[config.mk]
export PLATFORM = ihp-sg13g2
export DESIGN_NAME = fetch_unit
export DESIGN_NICKNAME = d
export VERILOG_FILES = /design/src/rtl/fetch_unit.sv
export SDC_FILE = /design/constraint.sdc
export NUM_CORES = 1
export LEC_CHECK = 0
export BUFFER_PORTS_ARGS = -buffer_cell sg13g2_buf_1
export CAP_MARGIN = 40
export CELL_PAD_IN_SITES_DETAIL_PLACEMENT = 1
export CELL_PAD_IN_SITES_GLOBAL_PLACEMENT = 2
export CORE_MARGIN = 22
export CORE_UTILIZATION = 39
export DETAILED_ROUTE_END_ITERATION = 8
export PLACE_DENSITY = 0.79
export SLEW_MARGIN = 20
export SYNTH_ARGS = -nofsm -noshare
export SYNTH_HDL_FRONTEND = slang
export SYNTH_SLANG_ARGS = --single-unit
[constraint.sdc]
create_clock -name clk -period 1.6 [get_ports clk]
set_input_delay 0.08 -clock clk [delete_from_list [all_inputs] [get_ports clk]]
set_output_delay 0.08 -clock clk [all_outputs]
set_load 0.01 [all_outputs]
[src/rtl/fetch_unit.sv]
// Instruction fetch front end: one outstanding memory request, redirect handling,
// and a small in-order queue that hands {pc, instr} entries to decode.
//
// state        | meaning
// IDLE         | nothing outstanding, may issue a request
// WAIT         | one request outstanding, response will be queued
// WAIT_DISCARD | one request outstanding, response will be dropped
module fetch_unit #(
    parameter logic [31:0] RESET_PC = 32'h0000_0000,
    parameter int          DEPTH    = 2
) (
    input  logic        clk,
    input  logic        rst_n,
    input  logic        redirect_valid,
    input  logic [31:0] redirect_pc,
    output logic        imem_req,
    output logic [31:0] imem_addr,
    input  logic        imem_gnt,
    input  logic        imem_rvalid,
    input  logic [31:0] imem_rdata,
    output logic [31:0] fetch_pc,
    output logic        if_valid,
    output logic [31:0] if_pc,
    output logic [31:0] if_instr,
    input  logic        if_ready
);

    localparam int PW = $clog2(DEPTH);
    localparam int CW = $clog2(DEPTH + 1);

    typedef enum logic [1:0] {
        IDLE,
        WAIT,
        WAIT_DISCARD
    } state_t;

    state_t          state_q, state_d;
    logic [31:0]     fetch_pc_q;
    logic [31:0]     addr_q;
    logic [PW-1:0]   rd_ptr, wr_ptr;
    logic [CW-1:0]   count;
    logic [31:0]     q_pc    [DEPTH];
    logic [31:0]     q_instr [DEPTH];
    logic            grant, push, pop;

    // Gated by rst_n so no request is visible while reset is asserted.
    assign imem_req  = rst_n && (state_q == IDLE) && (count < CW'(DEPTH)) && !redirect_valid;
    assign imem_addr = fetch_pc_q;
    assign fetch_pc  = fetch_pc_q;
    assign grant     = imem_req && imem_gnt;
    assign push      = (state_q == WAIT) && imem_rvalid && !redirect_valid;
    assign pop       = (count != '0) && if_ready && !redirect_valid;

    assign if_valid  = (count != '0);
    assign if_pc     = q_pc[rd_ptr];
    assign if_instr  = q_instr[rd_ptr];

    always_comb begin
        state_d = state_q;
        case (state_q)
            IDLE: begin
                if (grant) state_d = WAIT;
            end
            WAIT: begin
                if (imem_rvalid)         state_d = IDLE;
                else if (redirect_valid) state_d = WAIT_DISCARD;
            end
            WAIT_DISCARD: begin
                if (imem_rvalid) state_d = IDLE;
            end
            default: state_d = IDLE;
        endcase
    end

    always_ff @(posedge clk or negedge rst_n) begin
        if (!rst_n) begin
            state_q    <= IDLE;
            fetch_pc_q <= RESET_PC;
            addr_q     <= RESET_PC;
            rd_ptr     <= '0;
            wr_ptr     <= '0;
            count      <= '0;
        end else begin
            state_q <= state_d;
            if (redirect_valid) begin
                fetch_pc_q <= redirect_pc & 32'hFFFF_FFFC;
                rd_ptr     <= '0;
                wr_ptr     <= '0;
                count      <= '0;
            end else begin
                if (grant) begin
                    addr_q     <= fetch_pc_q;
                    fetch_pc_q <= fetch_pc_q + 32'd4;
                end
                if (push) wr_ptr <= (wr_ptr == PW'(DEPTH - 1)) ? '0 : wr_ptr + 1'b1;
                if (pop)  rd_ptr <= (rd_ptr == PW'(DEPTH - 1)) ? '0 : rd_ptr + 1'b1;
                if (push && !pop)      count <= count + 1'b1;
                else if (pop && !push) count <= count - 1'b1;
            end
        end
    end

    // Storage needs no reset: entries are only read while count is non-zero.
    always_ff @(posedge clk) begin
        if (push) begin
            q_pc[wr_ptr]    <= addr_q;
            q_instr[wr_ptr] <= imem_rdata;
        end
    end

endmodule

==> results.md, run 1 <==
- CP delay by family, top: simple AND/OR/NAND/NOR gates
- Hold_sp: redirect_pc[31]
- Root Buffer: buf_8
- Total grt overflow: 0
- Critical R2R Capture: q_instr[1][4]$_DFFE_PP_
- Worst min-delay path class: in -> reg
- Synth cell count leaders: mux2_1 (209), dfrbpq_1 (190), buf_1 (59), nand2_1 (41), o21ai_1 (31)
- Area of the core region: 0.04058 mm^2
- Min Hold Slack: 0.02610 ns
- Max-fanout violation count: 1
- Slowest cell on the critical path: dfrbpq_1
- H-tree depth: 5
- Pwr dens: 681.2 mW/mm^2
- Share of cells above drive strength 1: 7.155%
- R2r startpoint: state_q[0]$_DFFE_PN0P_
- Critical path launch point type: flip-flop
- DPL Wire Length: 26760 um
- Setup crit end kind: flip-flop
- Vias in the first global route: 7272
- Hold endpoint: fetch_pc[31]$_DFFE_PN0P_
- First-pass GRT wire length: 53050 um
- Post-route DRC: 0
- Uppermost layer routed: Metal4
- Sequential-to-total area share from yosys stat: 58.08%
- Clock Tree Buf Depth: 3
- Netlist cell types: 33
- Yosys top cell by area: dfrbpq_1
- Die X: 246.7 um
- ANT cells: 0
- Synth Warn #: 1
- Crit-path max cell delay: 0.22 ns
- Initial core utilization: 39.49%
- Die area: 0.06087 mm^2
- # clock sinks: 190
- Most used DFF post-synth: dfrbpq_1
- Final number of setup-violating endpoints: 0
- Initial antenna violation count: 0
- Critical path, cell by cell: nor2b_1 -> nand2_1 -> nor3_1 -> buf_2 -> buf_1 -> mux2_1
- Post-route ant nets: 0
- Max_slew headroom: 88.45%
- Maximum VDD drop: 11280 uV
- GPL Wtd Cong: 0.5563
- CP bufs+invs: 2
- Synth top area share: 58.08%
- Reg2reg setup slack: 0.14 ns
- Num CTS Buffers: 49
- Critical Path RT: 1.85 ns
- Maxcap violations: 0
- Sum Neg Setup Slack: 0 ns
- Routed Wire Length: 34800 um
- Vias per inst: 5.429
- Wl on Metal2: 18860 um
- Max Fanout on Critical Path: 8
- Cells after synthesis: 727
- Number of synthesized register bits: 190
- Via count: 6374
- GRT Total Usage: 7.617%
- TritonCTS clock tree: done
- Syn_area_per_cell: 22.04 um^2
- DR WL Metal3: 15790 um
- Max Fclk: 683.5 MHz
- IO Port Bufs: 191
- Reg clk slew, reported paths: 0.03 ns
- FF-to-FF path depth: 6
- Clk_skew: 0.005697 ns
- Leakage power: 1.266 uW
- Largest net degree at the start of global routing: 17
- Actual slew at the worst max-slew pin: 0.2896 ns
- I/O pins: 200
- Hold Path Stages: 4
- Final net count: 1244
- Worst-Skew Late Latency: 0.37 ns
- Crit path time final: 1.463 ns
- Mapped cell area: 0.01603 mm^2
- WL/cell: 29.64 um
- Type of the worst setup path: reg -> reg
- Final Max Slew Viols: 0
- Top post-synthesis cells by area: dfrbpq_1 (58%), mux2_1 (24%), buf_1 (2.7%), nand2_1 (1.9%), o21ai_1 (1.8%)
- Status: finished, violations left
- Most frequent cell after synthesis: mux2_1
- Area grow syn2layout: 30.94%
- Worst EP arrival: 1.71 ns
- Tcrit/Tclk final: 91.44%
- DIE HEIGHT: 246.7 um
- Initial drt markers: 196
- DR pass1 iterations: 4
- Failing checks: max-fanout violations
- Hold Violations, Final: 0
- RSZ-0062 raised after global routing: false
- FILL cells: 2550
- Detail Route Metal4 WL: 150 um
- Tapcells: 0
- Core Rows: 53
==> cells in the final DEF (no fill, tap or decap) <==
cell,instances
nor4_1,5
o21ai_1,31
or2_1,4
nor4_2,4
buf_1,261
nor2b_1,7
and4_1,3
nand3_1,26
or4_1,1
nor2_1,26
nand4_1,7
nand3b_1,3
a221oi_1,1
xor2_1,1
mux2_1,209
nand2b_1,12
buf_8,35
xnor2_1,3
buf_16,16
dfrbpq_1,189
a22oi_1,18
tielo,6
and2_1,3
inv_1,19
tiehi,124
or3_1,5
buf_2,24
a21o_1,3
buf_4,3
nand2_1,41
nor3_2,1
a21oi_1,9
and3_1,1
dlygate4sd3_1,61
nor3_1,11
dfrbpq_2,1
==> tightest hold or removal path, stage by stage <==
cell and delay, ns:
buf_1 0.06, nand2_1 0.06, o21ai_1 0.05, mux2_1 0.11
==> area by class of cell <==
cell class | count | area, um^2 | share of cell area (%)
Sequential cell | 190 | 9310 | 44.36
Multi-Input combinational cell | 435 | 5926 | 28.24
Timing Repair Buffer | 351 | 3199 | 15.24
Clock buffer | 49 | 1504 | 7.168
Tie cell | 130 | 943.5 | 4.496
Inverter | 17 | 92.53 | 0.4409
Clock inverter | 2 | 10.89 | 0.05188
==> cells by family (layout without fill, tap and decap cells) <==
kind of cell,Yosys count,in the layout,synth area share (%)
DFF,190,190,58.08
muxes,209,209,23.66
xor gates and xnor gates,4,4,0.3623
buffers and inverters,100,419,4.857
and+or+nand+nor,160,160,9.137
AOI/OAI and AO/OA,62,62,3.811
other,2,130,0.09057
==> layer usage <==
metal   up-vias  GRT usage (%)
Metal5        -              0
Metal4        0              0
Metal3       19          12.33
Metal2     2908          18.82
Metal1     3447              -
==> registers in the layout, summed over array words and instances, names as in the netlist <==
register,count
fetch_pc,30
q_pc,60
count,2
wr_ptr,1
rd_ptr,1
q_instr,64
addr_q,30
state_q,2
==> metrics by stage <==
step                      cell area, um^2  util [%]  power, uW  cells  setup WS, ns
after floorplan                     16960         -       9098    855        0.2182
after global placement              18450     45.45       9836   1060       0.09426
after detailed placement            18450     45.45       9874   1060       0.04870
after CTS                           20960     51.64      14440   1172       0.01421
after global routing                20990     51.71      14870   1174       0.01922
final                               20990     51.71      14290   1174        0.1370
==> power by group <==
part	internal, uW	total [uW]	switching [uW]
combinational	1020	1850	825
clock	2970	4430	1460
sequential	7660	8020	364
==> what timing repair did <==
item / in CTS / in global routing
hold buffers: 61 / 0
gates resized for setup: 0 / 4
hold endpoints to repair: 95 / 0
setup endpoints to repair: 0 / 34
setup buffers: 0 / 2
==> worst max path at each step <==
stage | startpoint | endpoint | slack [ns] | cells after the start
after floorplan | fetch_pc[2]$_DFFE_PN0P_ | fetch_pc[26]$_DFFE_PN0P_ | 0.22 | 9
after global placement | fetch_pc[3]$_DFFE_PN0P_ | fetch_pc[26]$_DFFE_PN0P_ | 0.09 | 6
after detailed placement | fetch_pc[3]$_DFFE_PN0P_ | fetch_pc[26]$_DFFE_PN0P_ | 0.05 | 6
after CTS | rd_ptr$_DFFE_PN0P_ | if_pc[24] | 0.01 | 4
after global routing | state_q[0]$_DFFE_PN0P_ | q_pc[0][3]$_DFFE_PP_ | 0.02 | 6
final | state_q[0]$_DFFE_PN0P_ | q_instr[1][4]$_DFFE_PP_ | 0.14 | 6
No activity file was read; power rests on OpenSTA's default activity.
==> inputs of run 2 (changes only) <==
--- a/config.mk
+++ b/config.mk
@@ -12,5 +12,5 @@
 export CORE_MARGIN = 22
-export CORE_UTILIZATION = 39
+export CORE_UTILIZATION = 34
 export DETAILED_ROUTE_END_ITERATION = 8
-export PLACE_DENSITY = 0.79
+export PLACE_DENSITY = 0.7
 export SLEW_MARGIN = 20
--- a/constraint.sdc
+++ b/constraint.sdc
@@ -3,2 +3,2 @@
 set_output_delay 0.08 -clock clk [all_outputs]
-set_load 0.01 [all_outputs]
+set_load 0.02 [all_outputs]
==> results.md, run 2 (synthesis results as in run 1) <==
- DR pass1 iterations: 4 (unchanged)
- Crit path time final: 1.428 ns (was 1.463 ns)
- Slowest cell on the critical path: dfrbpq_1 (unchanged)
- I/O pins: 200 (unchanged)
- Post-route ant nets: 0 (unchanged)
- Area grow syn2layout: 30.96% (was 30.94%)
- Top reg by flops: q_instr (unchanged)
- Tcrit/Tclk final: 89.24% (was 91.44%)
- GPL Wtd Cong: 0.5677 (was 0.5563)
- Critical R2R Capture: q_instr[0][1]$_DFFE_PP_ (was q_instr[1][4]$_DFFE_PP_)
- Worst EP arrival: 1.69 ns (was 1.71 ns)
- Critical path launch point type: flip-flop (unchanged)
- Max_slew headroom: 88.85% (was 88.45%)
- Crit-path max cell delay: 0.22 ns (about the same)
- Hold Path Stages: 4 (unchanged)
- DPL Wire Length: 27530 um (was 26760 um)
- IO Port Bufs: 191 (unchanged)
- Post-route DRC: 0 (unchanged)
- Status: finished, violations left (unchanged)
- Max reg flops: 64 (unchanged)
- Vias in the first global route: 7206 (was 7272)
- R2r startpoint: state_q[0]$_DFFE_PN0P_ (unchanged)
- Critical Path RT: 1.86 ns (was 1.85 ns)
- Setup crit end kind: flip-flop (unchanged)
- TritonCTS clock tree: done (unchanged)
- Final Max Slew Viols: 0 (unchanged)
- DIE HEIGHT: 261.1 um (was 246.7 um)
- H-tree depth: 5 (unchanged)
- Initial core utilization: 34.28% (was 39.49%)
- FILL cells: 3016 (was 2550)
- Tapcells: 0 (unchanged)
- Leakage power: 1.662 uW (was 1.266 uW)
- Total grt overflow: 0 (unchanged)
- Final number of setup-violating endpoints: 0 (unchanged)
- Actual slew at the worst max-slew pin: 0.2796 ns (was 0.2896 ns)
- Core Rows: 57 (was 53)
- Commonest non-fill, non-tap cells in the layout: buf_1 (255), mux2_1 (209), dfrbpq_1 (190) (was buf_1 (261), mux2_1 (209), dfrbpq_1 (189))
- Reg2reg setup slack: 0.17 ns (was 0.14 ns)
- Pwr dens: 693.6 mW/mm^2 (was 681.2 mW/mm^2)
- Reg clk slew, reported paths: 0.03 ns (about the same)
- Most common cell after layout, fill and taps aside: buf_1 (unchanged)
- Via count: 6265 (was 6374)
- Num CTS Buffers: 49 (unchanged)
- Hold Violations, Final: 0 (unchanged)
- Largest net degree at the start of global routing: 17 (unchanged)
- FF-to-FF path depth: 7 (was 6)
- Final net count: 1242 (was 1244)
- Critical path, cell by cell: nor2b_1 -> nand2_1 -> nor3_1 -> buf_2 -> buf_8 -> buf_1 -> mux2_1 (was nor2b_1 -> nand2_1 -> nor3_1 -> buf_2 -> buf_1 -> mux2_1)
- WL/cell: 30.03 um (was 29.64 um)
- Root Buffer: buf_8 (unchanged)
- Failing checks: max-fanout violations (unchanged)
- Max Fclk: 700.4 MHz (was 683.5 MHz)
- Largest registers: q_instr: 64 flops, q_pc: 60 flops (unchanged)
- # clock sinks: 190 (unchanged)
- Worst min-delay path class: in -> reg (unchanged)
- Initial drt markers: 191 (was 196)
- Routed Wire Length: 35190 um (was 34800 um)
- ANT cells: 0 (unchanged)
- Hold endpoint: fetch_pc[23]$_DFFE_PN0P_ (was fetch_pc[31]$_DFFE_PN0P_)
- Die area: 0.06818 mm^2 (was 0.06087 mm^2)
- Clk_skew: 0.01733 ns (was 0.005697 ns)
- Type of the worst setup path: reg -> reg (unchanged)
- Share of cells above drive strength 1: 7.253% (was 7.155%)
- Critical Path Start: state_q[0]$_DFFE_PN0P_ (unchanged)
- Area of the core region: 0.04675 mm^2 (was 0.04058 mm^2)
- RSZ-0062 raised after global routing: false (unchanged)
- Max Fanout on Critical Path: 7 (was 8)
- GRT Total Usage: 6.886% (was 7.617%)
- Hold_sp: redirect_pc[23] (was redirect_pc[31])
- Max-fanout violation count: 1 (unchanged)
- Sum Neg Setup Slack: 0 ns (unchanged)
- Die X: 261.1 um (was 246.7 um)
- Vias per inst: 5.346 (was 5.429)
- Worst-Skew Late Latency: 0.38 ns (was 0.37 ns)
- Clock Tree Buf Depth: 3 (unchanged)
- First-pass GRT wire length: 53330 um (was 53050 um)
- Initial antenna violation count: 0 (unchanged)
- Maximum VDD drop: 8823 uV (was 11280 uV)
- Final Core Density: 44.90% (was 51.71%)
- Maxcap violations: 0 (unchanged)
==> run 2: worst max-delay path: cells and delay by family, from the launching register on <==
| kind | cells | cell delay, ns |
|---|---|---|
| buf+inv | 3 | 0.44 |
| simple gates | 3 | 0.45 |
| flops | 1 | 0.22 |
| mux | 1 | 0.21 |
==> run 2: repair_timing <==
item,CTS,global route
resized for setup,0,1
setup buffers,0,1
endpoints found under the hold margin,97,1
endpoints found under the setup margin,0,11
hold buffers,63,1
==> run 2: power by group <==
group          switching [uW]  internal (uW)
Clock                    1450           2970
Combinational            1090           1030
Sequential                353           7660
Total                    2900          11700
==> run 2: area by class of cell <==
type / instances / area (um^2) / share of cell area [%]
Clock inverter: 2 / 10.89 / 0.05187
Inverter: 17 / 92.53 / 0.4409
Multi-Input combinational cell: 435 / 5933 / 28.27
Tie cell: 130 / 943.5 / 4.495
Clock buffer: 49 / 1504 / 7.166
Sequential cell: 190 / 9308 / 44.35
Timing Repair Buffer: 349 / 3197 / 15.23
==> run 2: worst max-delay path by stage <==
stage,end
after floorplan,fetch_pc[26]$_DFFE_PN0P_
after global placement,q_pc[1][12]$_DFFE_PP_
after detailed placement,q_pc[1][13]$_DFFE_PP_
after CTS,if_pc[7]
after global routing,fetch_pc[26]$_DFFE_PN0P_
final,q_instr[0][1]$_DFFE_PP_
==> run 2: through the flow <==
stage	setup WS (ns)	instance area [um^2]	total power, uW	hold WS (ns)	std cells
after floorplan	0.1729	16960	9358	0.1359	855
after global placement	0.1432	18410	10120	0.2501	1056
after detailed placement	0.1284	18410	10150	0.2468	1056
after CTS	0.09437	20960	14720	0.03366	1170
after global routing	0.02279	20990	15160	0.07500	1172
final	0.1722	20990	14560	0.06562	1172
==> run 2: per-layer routing <==
layer | vias up | global-route usage, % | wire, um
Metal1 | 3441 | - | -
Metal2 | 2783 | 16.51 | 18720
Metal3 | 41 | 11.45 | 16190
Metal4 | 0 | 0.1082 | 276
Metal5 | - | 0 | 0
==> inputs of run 3 (changes only) <==
BUFFER_PORTS_ARGS = -buffer_cell sg13g2_buf_2   (was -buffer_cell sg13g2_buf_1)
REMOVE_ABC_BUFFERS = 1   (was unset)
==> results.md, run 3 (synthesis results as in run 1) <==
- Post-route ant nets: 0 (unchanged)
- Crit-path max cell delay: 0.30 ns (was 0.22 ns)
- Max-fanout violation count: 1 (unchanged)
- Vias in the first global route: 7367 (was 7206)
- DIE HEIGHT: 261.1 um (unchanged)
- Type of the worst setup path: reg -> reg (unchanged)
- Final Max Slew Viols: 0 (unchanged)
- Initial drt markers: 170 (was 191)
- WL/cell: 29.99 um (was 30.03 um)
- Routed Wire Length: 35300 um (was 35190 um)
- Crit path time final: 1.446 ns (was 1.428 ns)
- Critical Path RT: 1.85 ns (was 1.86 ns)
- Final net count: 1247 (was 1242)
- Max reg flops: 64 (unchanged)
- H-tree depth: 5 (unchanged)
- Share of cells above drive strength 1: 22.51% (was 7.253%)
- Initial core utilization: 34.28% (unchanged)
- Grt Metal4 use: 0.1400% (was 0.1082%)
- Num CTS Buffers: 49 (unchanged)
- Slowest cell on the critical path: nor4_2 (was dfrbpq_1)
- Actual slew at the worst max-slew pin: 0.3970 ns (was 0.2796 ns)
- First-pass GRT wire length: 53350 um (was 53330 um)
- RSZ-0062 raised after global routing: false (unchanged)
- TritonCTS clock tree: done (unchanged)
- Net switching power: 2954 uW (was 2898 uW)
- Vias per inst: 5.398 (was 5.346)
- Area grow syn2layout: 33.49% (was 30.96%)
- GR Util Metal2: 15.42% (was 16.51%)
- Cell mode on critical path: or3_1
- Worst-Skew Late Latency: 0.38 ns (about the same)
- Root Buffer: buf_8 (unchanged)
- Setup crit end kind: flip-flop (unchanged)
- GR Layer Usage Metal3: 12.23% (was 11.45%)
- Sw frac: 20.00% (was 19.90%)
- DPL Wire Length: 27160 um (was 27530 um)
- Clk_skew: 0.01237 ns (was 0.01733 ns)
- Combinational share of power: 15.4% (was 14.6%)
- Core Rows: 57 (unchanged)
- I/O pins: 200 (unchanged)
- Die area: 0.06818 mm^2 (unchanged)
- Most common cell after layout, fill and taps aside: mux2_1 (was buf_1)
- GR peak layer: Metal2 (unchanged)
- Maxcap violations: 0 (unchanged)
- Worst min-delay path class: in -> reg (unchanged)
- Failing checks: max-fanout violations (unchanged)
- Clock Tree Buf Depth: 3 (unchanged)
- Sum Neg Setup Slack: 0 ns (unchanged)
- Sequential power share: 54.2% (was 55.0%)
- Top reg by flops: q_instr (unchanged)
- GRT Total Usage: 6.874% (was 6.886%)
- Largest registers: q_instr: 64 flops, q_pc: 60 flops (unchanged)
- Max_slew headroom: 84.17% (was 88.85%)
- Final number of setup-violating endpoints: 0 (unchanged)
- Initial antenna violation count: 0 (unchanged)
- Total grt overflow: 0 (unchanged)
- ANT cells: 0 (unchanged)
- Max Fclk: 691.4 MHz (was 700.4 MHz)
- Largest net degree at the start of global routing: 17 (unchanged)
- Worst EP arrival: 1.69 ns (about the same)
- Reg clk slew, reported paths: 0.03 ns (about the same)
- Leakage power: 1.647 uW (was 1.662 uW)
- Status: finished, violations left (unchanged)
- Pwr dens: 690.3 mW/mm^2 (was 693.6 mW/mm^2)
- Internal Pwr Total: 11810 uW (was 11660 uW)
- # clock sinks: 190 (unchanged)
- Placed instance area: 0.01883 mm^2 (was 0.01841 mm^2)
- Maximum VDD drop: 6835 uV (was 8823 uV)
- Die X: 261.1 um (unchanged)
- Tapcells: 0 (unchanged)
- Via count: 6353 (was 6265)
- Tcrit/Tclk final: 90.40% (was 89.24%)
- DR pass1 iterations: 4 (unchanged)
- Post-route DRC: 0 (unchanged)
- Critical path, cell by cell: nand4_1 -> or3_1 -> nor4_2 -> buf_1 -> a21oi_1 -> or3_1 (was nor2b_1 -> nand2_1 -> nor3_1 -> buf_2 -> buf_8 -> buf_1 -> mux2_1)
- GPL Wtd Cong: 0.5733 (was 0.5677)
- IO Port Bufs: 191 (unchanged)
- Area of the core region: 0.04675 mm^2 (unchanged)
- Hold Violations, Final: 0 (unchanged)
- Critical path launch point type: flip-flop (unchanged)
- Commonest non-fill, non-tap cells in the layout: mux2_1 (209), buf_2 (201), dfrbpq_1 (189) (was buf_1 (255), mux2_1 (209), dfrbpq_1 (190))
- Max Fanout on Critical Path: 5 (was 7)
- Clock share of power: 30.3% (was 30.4%)
- Min Hold Slack: 0.03545 ns (was 0.06562 ns)
- Final instance area: 0.02139 mm^2 (was 0.02099 mm^2)
-- run 3: cell count changes in the layout (fill, tap and decap cells not counted), moves of 2 or more --
| cell | delta |
|---|---|
| buf_1 | -174 |
| buf_2 | +173 |
| buf_4 | +5 |
| buf_8 | +2 |
-- run 3: worst paths after layout --
check	from	to	slack, ns	cells after the start
max	fetch_pc[5]$_DFFE_PN0P_	fetch_pc[26]$_DFFE_PN0P_	0.15	6
min	redirect_pc[31]	fetch_pc[31]$_DFFE_PN0P_	0.04	4
max reg2reg	fetch_pc[5]$_DFFE_PN0P_	fetch_pc[26]$_DFFE_PN0P_	0.15	6
min reg2reg	addr_q[23]$_DFFE_PN0P_	addr_q[23]$_DFFE_PN0P_	0.30	2
max in group asynchronous	rst_n	fetch_pc[23]$_DFFE_PN0P_	0.65	5
min in group asynchronous	rst_n	fetch_pc[12]$_DFFE_PN0P_	0.11	2
-- run 3: area by class of cell --
| type | count | area [um^2] |
|---|---|---|
| inverters | 17 | 92.53 |
| flip-flops and latches | 190 | 9310 |
| clock inverters | 2 | 10.89 |
| multi-input cells | 435 | 5926 |
| repair buffers | 354 | 3607 |
| clock buffers | 49 | 1504 |
| fillers | 2995 | 25350 |
| tie cells | 130 | 943.5 |
-- run 3: per-stage QoR --
| step | util (%) | power [uW] | instances | setup WS, ns |
|---|---|---|---|---|
| after floorplan | - | 9324 | 772 | -2.409 |
| after global placement | 40.29 | 10290 | 1062 | 0.1527 |
| after detailed placement | 40.29 | 10320 | 1062 | 0.1043 |
| after CTS | 45.73 | 14940 | 1176 | 0.04365 |
| after global routing | 45.77 | 15370 | 1177 | 0.01504 |
| final | 45.77 | 14770 | 1177 | 0.1536 |
-- run 3: worst max-delay path: cells and delay by family (launching register included) --
kind            cells  cell delay [ns]
buf+inv             1             0.17
simple gates        4             0.86
compound gates      1             0.07
flops               1             0.22
-- run 3: repair_timing --
action                                  CTS  global route
setup buffers                             0             1
gates resized for setup                   0             1
hold buffers                             63             0
endpoints found under the setup margin    0            10
hold endpoints to repair                 97             0
-- run 3: per-layer routing --
| metal | share of wire (%) | vias to the layer above | routed length, um |
|---|---|---|---|
| Metal5 | 0 | - | 0 |
| Metal1 | - | 3457 | - |
| Metal4 | 0.51 | 0 | 179 |
| Metal3 | 49 | 19 | 17370 |
| Metal2 | 50 | 2877 | 17740 |
-- run 3: power groups by stage --
stage / combinational [uW] / sequential (uW) / clock, uW
after CTS: 2340 / 8030 / 4560
after detailed placement: 2230 / 8090 / 0
after floorplan: 1270 / 8050 / 0
after global routing: 2500 / 8110 / 4770
final: 2280 / 8010 / 4480
after global placement: 2220 / 8070 / 0
